--- src/rtl/regfile_access_ctrl_pkg.sv ---
// Shared definitions for the register-bank access controller: FSM encoding,
// default widths and the hardwired-zero register address.
package regfile_access_ctrl_pkg;

  localparam int DATA_W_DEF = 32;
  localparam int ADDR_W_DEF = 5;
  localparam int REG_ZERO   = 0;

  typedef enum logic [2:0] {
    ST_IDLE     = 3'd0,
    ST_READ     = 3'd1,
    ST_ISSUE    = 3'd2,
    ST_WAIT_RES = 3'd3,
    ST_WRITE    = 3'd4
  } state_t;

endpackage

--- src/rtl/regfile_access_ctrl.sv ---
// Sequences one decoded instruction through the register bank: operand read on
// ports A/B, hand-off to execute, then result writeback on port C.
//
//   state       | meaning
//   ST_IDLE     | ready for a new instruction
//   ST_READ     | ports A/B enabled, operands captured at the end of the cycle
//   ST_ISSUE    | operands presented to execute, waiting for op_ready
//   ST_WAIT_RES | waiting for the execute result
//   ST_WRITE    | single-cycle port C commit of the result
module regfile_access_ctrl
  import regfile_access_ctrl_pkg::*;
#(
  parameter int DATA_W   = DATA_W_DEF,
  parameter int ADDR_W   = ADDR_W_DEF,
  parameter bit WRITE_R0 = 1'b0
) (
  input  logic              clock,
  input  logic              reset,
  input  logic              instr_valid,
  output logic              instr_ready,
  input  logic [ADDR_W-1:0] instr_rs,
  input  logic [ADDR_W-1:0] instr_rt,
  input  logic [ADDR_W-1:0] instr_rd,
  input  logic              instr_wb,
  output logic              ena,
  output logic [ADDR_W-1:0] addra,
  input  logic [DATA_W-1:0] dataa,
  output logic              enb,
  output logic [ADDR_W-1:0] addrb,
  input  logic [DATA_W-1:0] datab,
  output logic              enc,
  output logic [ADDR_W-1:0] addrc,
  output logic [DATA_W-1:0] datac,
  output logic              op_valid,
  input  logic              op_ready,
  output logic [DATA_W-1:0] op_a,
  output logic [DATA_W-1:0] op_b,
  input  logic              res_valid,
  input  logic [DATA_W-1:0] res_data,
  output logic              busy
);

  state_t            state, state_nxt;
  logic [ADDR_W-1:0] rd_q, rd_nxt;
  logic              wb_q, wb_nxt;
  logic              ena_nxt, enb_nxt, enc_nxt, op_valid_nxt;
  logic [ADDR_W-1:0] addra_nxt, addrb_nxt, addrc_nxt;
  logic [DATA_W-1:0] datac_nxt, op_a_nxt, op_b_nxt;
  logic              wr_allowed;

  assign instr_ready = (state == ST_IDLE) && !reset;
  assign busy        = (state != ST_IDLE);
  assign wr_allowed  = WRITE_R0 || (rd_q != ADDR_W'(REG_ZERO));

  always_ff @(posedge clock) begin
    if (reset) begin
      state    <= ST_IDLE;
      rd_q     <= '0;
      wb_q     <= 1'b0;
      ena      <= 1'b0;
      enb      <= 1'b0;
      enc      <= 1'b0;
      addra    <= '0;
      addrb    <= '0;
      addrc    <= '0;
      datac    <= '0;
      op_valid <= 1'b0;
      op_a     <= '0;
      op_b     <= '0;
    end else begin
      state    <= state_nxt;
      rd_q     <= rd_nxt;
      wb_q     <= wb_nxt;
      ena      <= ena_nxt;
      enb      <= enb_nxt;
      enc      <= enc_nxt;
      addra    <= addra_nxt;
      addrb    <= addrb_nxt;
      addrc    <= addrc_nxt;
      datac    <= datac_nxt;
      op_valid <= op_valid_nxt;
      op_a     <= op_a_nxt;
      op_b     <= op_b_nxt;
    end
  end

  // Port enables default low so every enable is a single-cycle pulse.
  always_comb begin
    state_nxt    = state;
    rd_nxt       = rd_q;
    wb_nxt       = wb_q;
    ena_nxt      = 1'b0;
    enb_nxt      = 1'b0;
    enc_nxt      = 1'b0;
    addra_nxt    = addra;
    addrb_nxt    = addrb;
    addrc_nxt    = addrc;
    datac_nxt    = datac;
    op_valid_nxt = op_valid;
    op_a_nxt     = op_a;
    op_b_nxt     = op_b;
    unique case (state)
      ST_IDLE: begin
        if (instr_valid && instr_ready) begin
          rd_nxt    = instr_rd;
          wb_nxt    = instr_wb;
          addra_nxt = instr_rs;
          addrb_nxt = instr_rt;
          ena_nxt   = 1'b1;
          enb_nxt   = 1'b1;
          state_nxt = ST_READ;
        end
      end
      ST_READ: begin
        op_a_nxt     = dataa;
        op_b_nxt     = datab;
        op_valid_nxt = 1'b1;
        state_nxt    = ST_ISSUE;
      end
      ST_ISSUE: begin
        if (op_ready) begin
          op_valid_nxt = 1'b0;
          state_nxt    = wb_q ? ST_WAIT_RES : ST_IDLE;
        end
      end
      ST_WAIT_RES: begin
        if (res_valid) begin
          addrc_nxt = rd_q;
          datac_nxt = res_data;
          enc_nxt   = wr_allowed;
          state_nxt = ST_WRITE;
        end
      end
      ST_WRITE: begin
        state_nxt = ST_IDLE;
      end
      default: begin
        state_nxt = ST_IDLE;
      end
    endcase
  end

endmodule

--- config.mk ---
export PLATFORM = ihp-sg13g2
export DESIGN_NAME = regfile_access_ctrl
export DESIGN_NICKNAME = d
export VERILOG_FILES = /design/src/rtl/regfile_access_ctrl_pkg.sv /design/src/rtl/regfile_access_ctrl.sv
export SDC_FILE = /design/constraint.sdc
export NUM_CORES = 1
export LEC_CHECK = 0
export BUFFER_PORTS_ARGS = -buffer_cell sg13g2_buf_2
export CAP_MARGIN = 20
export CORE_MARGIN = 25
export CORE_UTILIZATION = 52
export DETAILED_ROUTE_END_ITERATION = 6
export PLACE_DENSITY = 0.93
export SLEW_MARGIN = 5
export SYNTH_ARGS = -nofsm -noshare
export SYNTH_HDL_FRONTEND = slang
export SYNTH_SLANG_ARGS = --single-unit
--- constraint.sdc ---
create_clock -name clock -period 1.3 [get_ports clock]
set_clock_uncertainty 0.15 [all_clocks]
set_input_delay 0.195 -clock clock [delete_from_list [all_inputs] [get_ports clock]]
set_output_delay 0.195 -clock clock [all_outputs]
set_load 0.005 [all_outputs]
--- ihp-sg13g2_excerpts/config.mk ---
# Excerpt of ihp-sg13g2/config.mk
# The design's config.mk overrides what is set with ?=.
export DONT_USE_CELLS += \
sg13g2_lgcp_1 \
sg13g2_sighold \
sg13g2_slgcp_1 \
sg13g2_dfrbp_2
export MIN_ROUTING_LAYER    ?= Metal2
export MAX_ROUTING_LAYER    ?= Metal5
--- ihp-sg13g2_excerpts/tech.lef ---
# Excerpt of ihp-sg13g2/lef/sg13g2_tech.lef
LAYER Metal2
  TYPE ROUTING ;
  DIRECTION VERTICAL ;
  PITCH 0.48 ;
  WIDTH 0.20 ;
END Metal2
LAYER Metal3
  TYPE ROUTING ;
  DIRECTION HORIZONTAL ;
  PITCH 0.42 ;
  WIDTH 0.20 ;
END Metal3
LAYER Metal4
  TYPE ROUTING ;
  DIRECTION VERTICAL ;
  PITCH 0.48 ;
  WIDTH 0.20 ;
END Metal4
LAYER Metal5
  TYPE ROUTING ;
  DIRECTION HORIZONTAL ;
  PITCH 0.42 ;
  WIDTH 0.20 ;
END Metal5
# Excerpt of ihp-sg13g2/lef/sg13g2_stdcell.lef
SITE CoreSite
  CLASS CORE ;
  SIZE 0.48 BY 3.78 ;
END CoreSite
--- ihp-sg13g2_excerpts/setRC.tcl ---
# Excerpt of ihp-sg13g2/setRC.tcl
# Resistance in kohm and capacitance in pF, per um of wire. Final timing uses extracted values instead.
set_layer_rc -layer Metal2 -resistance 2.53519E-03 -capacitance 1.69121E-04
set_layer_rc -layer Metal3 -resistance 1.54329E-03 -capacitance 1.82832E-04
set_layer_rc -layer Metal4 -resistance 6.31424E-04 -capacitance 1.66454E-04
set_layer_rc -layer Metal5 -resistance 6.84051E-04 -capacitance 8.57431E-05
set_wire_rc -signal -resistance 2.07259E-03 -capacitance 1.73072E-04
set_wire_rc -clock -resistance 2.48603E-03 -capacitance 1.44812E-04
--- ihp-sg13g2_excerpts/cells.lib ---
/* Excerpt of the cell library that the flow read, with its values unchanged. Cells: for some kinds
   of gate, the type with the most total area after synthesis. Some cells of the worst setup path
   after synthesis are included. Delay tables are given for some arcs of that path. Further tables
   are examples, with their first few index points only. Other cells, attributes and tables are
   omitted. */
/* ihp-sg13g2/lib/sg13g2_stdcell_typ_1p20V_25C.lib */
library (sg13g2_stdcell_typ_1p20V_25C) {
  delay_model : table_lookup;
  capacitive_load_unit (1,pf);
  leakage_power_unit : "1pW";
  time_unit : "1ns";
  voltage_unit : "1V";
  nom_temperature : 25;
  nom_voltage : 1.2;
  operating_conditions (sg13g2_stdcell_typ_1p20V_25C) {
    process : 1;
    temperature : 25;
    voltage : 1.2;
  }
  power_lut_template (POWER_7x7ds1) {
    variable_1 : input_transition_time;
    variable_2 : total_output_net_capacitance;
  }
  lu_table_template (TIMING_DELAY_7x7ds1) {
    variable_1 : input_net_transition;
    variable_2 : total_output_net_capacitance;
  }
  power_lut_template (passive_POWER_7x1ds1) {
    variable_1 : input_transition_time;
  }
  cell (sg13g2_buf_16) {
    area : 45.36;
    cell_leakage_power : 1385.39;
    pin (X) {
      direction : "output";
      function : "A";
    }
    pin (A) {
      direction : "input";
      capacitance : 0.0170499;
    }
  }
  cell (sg13g2_dfrbpq_1) {
    area : 48.9888;
    cell_leakage_power : 510.516;
    pin (Q) {
      direction : "output";
      function : "IQ";
      timing () {
        related_pin : "CLK";
        timing_sense : non_unate;
        timing_type : rising_edge;
        cell_rise (TIMING_DELAY_7x7ds1) {
          index_1 ("0.0186, 0.0966, 0.174, 0.3294, 0.6408, 1.263, 2.5074");
          index_2 ("0.001, 0.0234, 0.039, 0.0648, 0.108, 0.18, 0.3");
          values ( \
            "0.156312, 0.221556, 0.264872, 0.336742, 0.456284, 0.655461, 0.98727", \
            "0.193883, 0.259702, 0.303134, 0.374646, 0.494267, 0.693571, 1.02603", \
            "0.219552, 0.28525, 0.328671, 0.400172, 0.519756, 0.718981, 1.05283", \
            "0.258003, 0.323679, 0.367198, 0.438686, 0.558207, 0.75734, 1.0894", \
            "0.313349, 0.378983, 0.422406, 0.494019, 0.613563, 0.812697, 1.14462", \
            "0.389671, 0.455303, 0.498808, 0.570266, 0.689911, 0.889149, 1.22102", \
            "0.492522, 0.55849, 0.601935, 0.673454, 0.793027, 0.992345, 1.32417" \
          );
        }
      }
    }
    pin (CLK) {
      direction : "input";
      capacitance : 0.00276968;
      internal_power () {
        rise_power (passive_POWER_7x1ds1) {
          index_1 ("0.0186, 0.0966, 0.174");
          values ( \
            "0.0110468, 0.0106605, 0.0106869" \
          );
        }
      }
    }
    pin (D) {
      direction : "input";
      capacitance : 0.00141962;
    }
    pin (RESET_B) {
      direction : "input";
      capacitance : 0.00508666;
    }
    ff (IQ,IQN) {
      clear : "RESET_B'";
      clocked_on : "CLK";
      next_state : "D";
    }
  }
  cell (sg13g2_mux2_1) {
    area : 18.144;
    cell_leakage_power : 246.339;
    pin (X) {
      direction : "output";
      function : "(!S*A0)+(S*A1)";
    }
    pin (A0) {
      direction : "input";
      capacitance : 0.00278055;
    }
    pin (A1) {
      direction : "input";
      capacitance : 0.00288461;
    }
    pin (S) {
      direction : "input";
      capacitance : 0.00505031;
    }
  }
  cell (sg13g2_nand2b_1) {
    area : 9.072;
    cell_leakage_power : 128.618;
    pin (Y) {
      direction : "output";
      function : "!(!A_N*B)";
    }
    pin (A_N) {
      direction : "input";
      capacitance : 0.00224218;
    }
    pin (B) {
      direction : "input";
      capacitance : 0.00302537;
    }
  }
  cell (sg13g2_nand2b_2) {
    area : 14.5152;
    pin (Y) {
      direction : "output";
      function : "!(!A_N*B)";
      timing () {
        related_pin : "B";
        timing_sense : negative_unate;
        timing_type : combinational;
        cell_fall (TIMING_DELAY_7x7ds1) {
          index_1 ("0.0186, 0.0966, 0.174, 0.3294, 0.6408, 1.263, 2.5074");
          index_2 ("0.001, 0.0468, 0.078, 0.1296, 0.216, 0.36, 0.6");
          values ( \
            "0.0274965, 0.129096, 0.195818, 0.305778, 0.489816, 0.795967, 1.30659", \
            "0.0485484, 0.170376, 0.237851, 0.348011, 0.532262, 0.838785, 1.34963", \
            "0.0602434, 0.206255, 0.277839, 0.389677, 0.573805, 0.880281, 1.39175", \
            "0.0761152, 0.262702, 0.346226, 0.467526, 0.655995, 0.963397, 1.47363", \
            "0.099079, 0.347005, 0.453088, 0.598841, 0.810331, 1.13004, 1.64208", \
            "0.131598, 0.468002, 0.607383, 0.796731, 1.05601, 1.42521, 1.97253", \
            "0.178514, 0.631787, 0.824381, 1.07649, 1.41881, 1.88333, 2.53376" \
          );
        }
      }
    }
    pin (A_N) {
      direction : "input";
      capacitance : 0.00219968;
    }
    pin (B) {
      direction : "input";
      capacitance : 0.00561566;
    }
  }
  cell (sg13g2_nor2b_1) {
    area : 9.072;
    cell_leakage_power : 130.258;
    pin (Y) {
      direction : "output";
      function : "!(A+!B_N)";
      internal_power () {
        related_pin : "B_N";
        rise_power (POWER_7x7ds1) {
          index_1 ("0.0186, 0.0966");
          index_2 ("0.001, 0.0234");
          values ( \
            "0.00436584, 0.0045332", \
            "0.00426615, 0.00448037" \
          );
        }
      }
    }
    pin (A) {
      direction : "input";
      capacitance : 0.00292348;
    }
    pin (B_N) {
      direction : "input";
      capacitance : 0.00226593;
    }
  }
}
== Word level (Yosys, flattened, before mapping) ==
Index checks and enable logic that the tools add are counted.
Storage, ports and cells
  input bits: 117
  memories kept: 0
  register bits after elaboration: 123
  bits in writable memories: 0
  latch bits: 0
  output and inout port bits: 117
  word-level logic and storage cells: 42
  memory bits (read-only): 0
Operators by class
  multipliers: 0
  bitwise logic cells: 3
  $lt $le $gt $ge: 0
  reductions and logical operators: 13
  divide/modulo/power cells: 0
  eq/ne operators: 6
  $add $sub $neg: 0
  shift-type cells: 0
  multiplexer cells: 8
Operator list (count)
  one-hot mux 3 bit (4 select lines): 1
  two-way mux 3 bit: 3
  == test 3 x 2 -> 1 bit, second input constant: 2
  AND reduction 2 bit: 3
  nonzero test 5 bit: 1
  != test 2 bit, second input constant: 2
  == test 3 x 1 -> 1 bit, second input constant: 1
  zero test 3 bit: 1
  NOT 1 bit: 3
  AND reduction 3 bit: 1
  nonzero test 3 bit: 1
  OR reduction 3 bit: 1
  logical AND 1 bit: 2
  two-way mux 1 bit: 2
  two-way mux 2 bit: 1
  != test 2 x 1 -> 1 bit, second input constant: 1
  one-hot mux 1 bit (2 select lines): 1
  nonzero test 2 bit: 1
  OR reduction 2 bit: 1
  zero test 1 bit: 1

== Depth between registers and ports, before layout ==
  depth in word-level cells: 5
  gate-level depth with buffers: 6
  depth with buffers taken out: 3

== Worst setup path before layout ==
No wires, ideal clock.
  path type: register -> register
  start point: reg state[0]
  end point: reg op_a[0]
  library setup time: 0.122 ns
  data required time: 1.028 ns
  clock period less this slack: 1.052 ns
  stages on the path, launching flop included: 7
  slack: 0.248 ns
  path buffers: 3
  data arrival time: 0.780 ns
  cell sequence: dfrbpq_1 > buf_16 > nand2b_2 > nor2_2 > buf_16 > buf_16 > mux2_1
On the way
  word-level cells in the longest chain between the ends: 1
Ends and longest elaborated chain
  start, declared: RTL line regfile_access_ctrl.sv:43  | state_t state, state_nxt;
  start signal, assigned: RTL line regfile_access_ctrl.sv:71  | state <= state_nxt;
  == test 3 x 1 -> 1 bit: RTL line regfile_access_ctrl.sv:102  | unique case (state)
  end signal, assigned: RTL line regfile_access_ctrl.sv:82  | op_a <= op_a_nxt;
  end, declared: RTL line regfile_access_ctrl.sv:36  | output logic [DATA_W-1:0] op_a,
No other way between the ends.
A chain may end at the register's enable or synchronous reset.

== Worst setup path in the final report ==
  start point: reg state[1]
  end point: out instr_ready
On the way
  word-level cells in the longest chain between the ends: 2
Ends and longest elaborated chain
  zero test 3 bit: RTL line regfile_access_ctrl.sv:51  | assign instr_ready = (state == ST_IDLE) && !reset;
  logical AND 1 bit: RTL line regfile_access_ctrl.sv:51
  end, declared: RTL line regfile_access_ctrl.sv:20  | output logic instr_ready,
No other way between the ends.

== Cells and area after synthesis, for the excerpt's cell types ==
Instances and area
  dfrbpq_1: count 123, area 6025.6 um^2
  nor2b_1: count 231, area 2095.6 um^2
  mux2_1: count 113, area 2050.3 um^2
  buf_16: count 9, area 408.2 um^2
  nand2b_1: count 3, area 27.2 um^2
  nand2b_2: count 1, area 14.5 um^2
  types not in the excerpt (21): count 62, area 751.1 um^2
  all cells: count 542, area 11372.6 um^2

== Worst setup path after synthesis, arc by arc ==
No wires, ideal clock.
Launch
  path type: register -> register
  launch clock arrival: 0.0000 ns
Arcs
  dfrbpq_1: pins CLK -> Q, transitions rise -> rise, slew at the input 0.0000 ns, load 0.0173 pF, cell delay 0.1948 ns, output arrival 0.1948 ns
  buf_16: pins A -> X, transitions rise -> rise, slew at the input 0.0798 ns, load 0.0317 pF, cell delay 0.0917 ns, output arrival 0.2865 ns
  nand2b_2: pins B -> Y, transitions rise -> fall, slew at the input 0.0247 ns, load 0.0138 pF, cell delay 0.0579 ns, output arrival 0.3444 ns
  nor2_2: pins B -> Y, transitions fall -> rise, slew at the input 0.0564 ns, load 0.0173 pF, cell delay 0.0955 ns, output arrival 0.4400 ns
  buf_16: pins A -> X, transitions rise -> rise, slew at the input 0.0930 ns, load 0.1244 pF, cell delay 0.1167 ns, output arrival 0.5567 ns
  buf_16: pins A -> X, transitions rise -> rise, slew at the input 0.0471 ns, load 0.0510 pF, cell delay 0.0797 ns, output arrival 0.6364 ns
  mux2_1: pins S -> X, transitions rise -> fall, slew at the input 0.0278 ns, load 0.0014 pF, cell delay 0.1438 ns, output arrival 0.7802 ns
End of the path
  data arrival time: 0.7802 ns
  data required time: 1.0283 ns
  slack: 0.2481 ns

==> summary.txt <==
Global routing
  • First-pass GRT wire length: 50.1 mm
  • Vias in the first global route: 6107
  • Tot GR Track Use: 0.117
  • Largest net degree at the start of global routing: 17
  • Initial antenna violation count: 0
  • Total grt overflow: 0

Worst setup path
  • CP startpoint: state[1]$_SDFFE_PP0P_
  • Worst-path maximum fanout: 6
  • Worst setup path class: reg -> out
  • Worst r2r path cells: 4
  • CP max stage delay: 0.22 ns
  • Crit path arrival time: 0.92 ns
  • R2r endpoint: enb$_SDFF_PP0_
  • CP startpoint kind: flip-flop
  • Crit path to: instr_ready
  • Worst reg2reg path startpoint: state[1]$_SDFFE_PP0P_
  • CP Buf/Inv Count: 2
  • Worst path cell trace: buf_8 > nor4_2 > buf_2
  • CP delay by family, top: flip-flops
  • R2r setup slk: 0.11 ns
  • Worst setup EP type: primary output
  • CP max stage cell: dfrbpq_2
  • Critical path depth: 3
  • Endpoint required time on the critical path: 0.95 ns

Timing
  • Crit share post-route: 0.971
  • Slew headroom: 0.911
  • Final setup viols: 0
  • Actual transition at the worst max-transition pin: 0.223 ns
  • Fmax achieved: 792 MHz
  • RSZ-0062 raised after global routing: yes
  • Max-slew violation count: 0
  • Pins over their fanout limit: 1
  • Setup ws final: 0.0376 ns
  • Fin. Hold Viols: 0
  • Minimum clock period: 1.26 ns

Clock tree
  • Sinks on Clock Net: 123
  • CTS Buffer Depth: 3
  • TritonCTS buffer count: 49
  • TritonCTS clock tree: done
  • CTS clk-pin slew, worst paths: 0.02 ns
  • H-tree levels: 5
  • Worst-skew pair later-pin latency: 0.36 ns
  • Root buf cell: buf_8

Floorplanning
  • # rows: 38
  • Die X: 198 um
  • Number of I/O pins: 234
  • Initial Utilization: 0.537
  • Die height: 198 um
  • Tap cells: 0
  • Core area: 21200 um2
  • DIE AREA: 39200 um2

Place
  • HPWL Detailed: 21.4 mm
  • Cells after DPL: 923
  • Final RePlAce weighted congestion: 0.606
  • PortBufs: 233
  • Post-Place Worst Slack: 0.0470 ns

Yosys
  • Synth top area cells: dfrbpq_1, nor2b_1, mux2_1
  • Synth area leader: dfrbpq_1
  • Syn_area_per_cell: 21.0 um2
  • Main combinational cell family by area after synthesis: simple AND/OR/NAND/NOR gates
  • XOR/XNOR share of the synthesized area: 0
  • Compound-Gate Fraction of Synth Area: 0.00383
  • Post-synthesis sequential area ratio: 0.530
  • Cell Area, Synth: 11400 um2
  • Simple-Gate Fraction of Synth Area: 0.203
  • Yosys top cell area share: 0.530
  • Synth cell types: 27
  • Mapped Cells: 542
  • FF+latch count, synth: 123
  • Syn. warnings: 1
  • Mux contribution to synthesized area: 0.187

Routing
  • DRC: 0
  • DR pass1 iterations: 4
  • DR vias: 5774
  • WL final: 34.7 mm
  • Final ANT Viol Nets: 0
  • Avg Vias per Cell: 5.27
  • DRT iter0 DRCs: 421
  • Routed WL per cell: 31.7 um

Job
  • Max_cap viols: 0

Pwr
  • Pint: 9.90 mW
  • P_leak: 417 nW
  • Switching Share: 0.172
  • Design Power: 12.0 mW
  • Reg power frac: 0.459
  • VDD IR max: 10.0 mV
  • Logic pwr share: 0.113
  • Power share of the clock group: 0.428
  • Sw power: 2.05 mW
  • Power per cell area: 669 nW/um2

Min path
  • Worst hold path type: in -> reg
  • Min-Delay Startpoint: reset

Cells and area
  • Fin cells: 1095
  • Nets: 1209
  • Fillers: 611
  • Share of cells above drive strength 1: 0.300
  • P&R area growth vs syn: 57.1%
  • Final Util: 0.844
  • # diodes: 0

Run status
  • Failing checks: max-fanout violations
  • Status: finished, violations left
[cell type report]
class	count	area, um2	share of cell area
Clock buffer	49	1500	0.0842
Tie cell	123	893	0.0499
Clock inverter	5	27.2	0.00152
Multi-Input combinational cell	373	4500	0.252
Inverter	2	10.9	0.000609
Sequential cell	123	6030	0.337
Timing Repair Buffer	420	4910	0.275
[kinds of logic (layout without fill, tap and decap cells)]
| group | count (synthesis) | count (layout) |
|---|---|---|
| simple gates | 252 | 252 |
| flops | 123 | 123 |
| mux | 117 | 117 |
| buf+inv | 45 | 476 |
| compound gates | 4 | 4 |
| other cells | 1 | 123 |
[synthesized netlist by cell type]
cell      number
or2_1          1
nor2b_1      231
buf_1          7
mux2_1       113
a221oi_1       1
nor2_2         2
and2_1         1
mux2_2         4
buf_4          7
or2_2          1
a22oi_1        1
buf_2         13
nor4_1         2
tiehi          1
nand3b_1       1
dfrbpq_1     123
nand3_1        1
nand2b_1       3
buf_8          7
nand2_2        1
nand2b_2       1
buf_16         9
a21oi_1        2
nor3_1         2
nor2_1         4
nor4_2         1
inv_1          2
[worst min-delay path, delay by kind of cell]
family / cells / cell delay [ns]
buffers and inverters: 2 / 0.22
muxes: 1 / 0.10
and+or+nand+nor: 1 / 0.03
[worst min-delay path by stage]
| stage | to | cells after the start | slack (ns) |
|---|---|---|---|
| 6_report | rd_q[4]$_SDFFE_PP0P_ | 4 | 0.09 |
| 4_1_cts | rd_q[4]$_SDFFE_PP0P_ | 4 | 0.08 |
| 5_1_grt | rd_q[4]$_SDFFE_PP0P_ | 4 | 0.08 |
| 2_1_floorplan | enc$_SDFF_PP0_ | 2 | 0.13 |
| 3_3_place_gp | enc$_SDFF_PP0_ | 2 | 0.14 |
| 3_5_place_dp | enc$_SDFF_PP0_ | 2 | 0.13 |
[repair_timing]
action                                  4_1_cts  5_1_grt
resized for setup                             5        8
hold endpoints to repair                    117        0
setup buffers                                 0        1
cloned                                        0        0
hold buffers                                118        0
endpoints found under the setup margin        2       38
pin swaps                                     0        3
[power groups by stage]
stage	sequential (mW)	clock (mW)	combinational [mW]
2_1_floorplan	5.50	0	0.715
3_3_place_gp	5.50	0	1.01
3_5_place_dp	5.51	0	1.03
4_1_cts	5.48	5.11	1.27
5_1_grt	5.50	5.36	1.43
6_report	5.49	5.12	1.35
[metal layers]
layer | global-route usage | routed length, um | up-vias
Metal5 | 0 | 0 | -
Metal2 | 0.314 | 19200 | 2731
Metal3 | 0.164 | 13900 | 201
Metal1 | - | - | 2842
Metal4 | 0.00779 | 1550 | 0
[per-stage QoR]
step | instance area [um2] | hold WS, ns | setup TNS, ns
floorplan | 12300 | 0.126 | 0
global placement | 14300 | 0.135 | 0
detailed placement | 14300 | 0.132 | 0
CTS | 17800 | 0.0789 | 0
global route | 17900 | 0.0787 | -0.0298
finish | 17900 | 0.0868 | 0
[state kept, by name, summed over array words and instances, names as in the netlist, 3 cells and up]
signal and count:
addra 5, state 3, rd_q 5, op_b 32, datac 32, addrc 5, addrb 5, op_a 32
[layout by cell type (no fill, tap or decap), types with 2 or more instances in the layout]
master         synthesis  layout
a21oi_1                2       2
buf_1                  7      39
buf_16                 9      17
buf_2                 13     243
buf_8                  7      52
dfrbpq_1             123     120
dfrbpq_2               0       3
dlygate4sd3_1          0     117
inv_1                  2       7
mux2_1               113     113
mux2_2                 4       4
nand2b_1               3       3
nor2_1                 4       3
nor2_2                 2       3
nor2b_1              231     231
nor3_1                 2       2
nor4_2                 1       2
tiehi                  1     123
(Power assumes the default switching activity.)
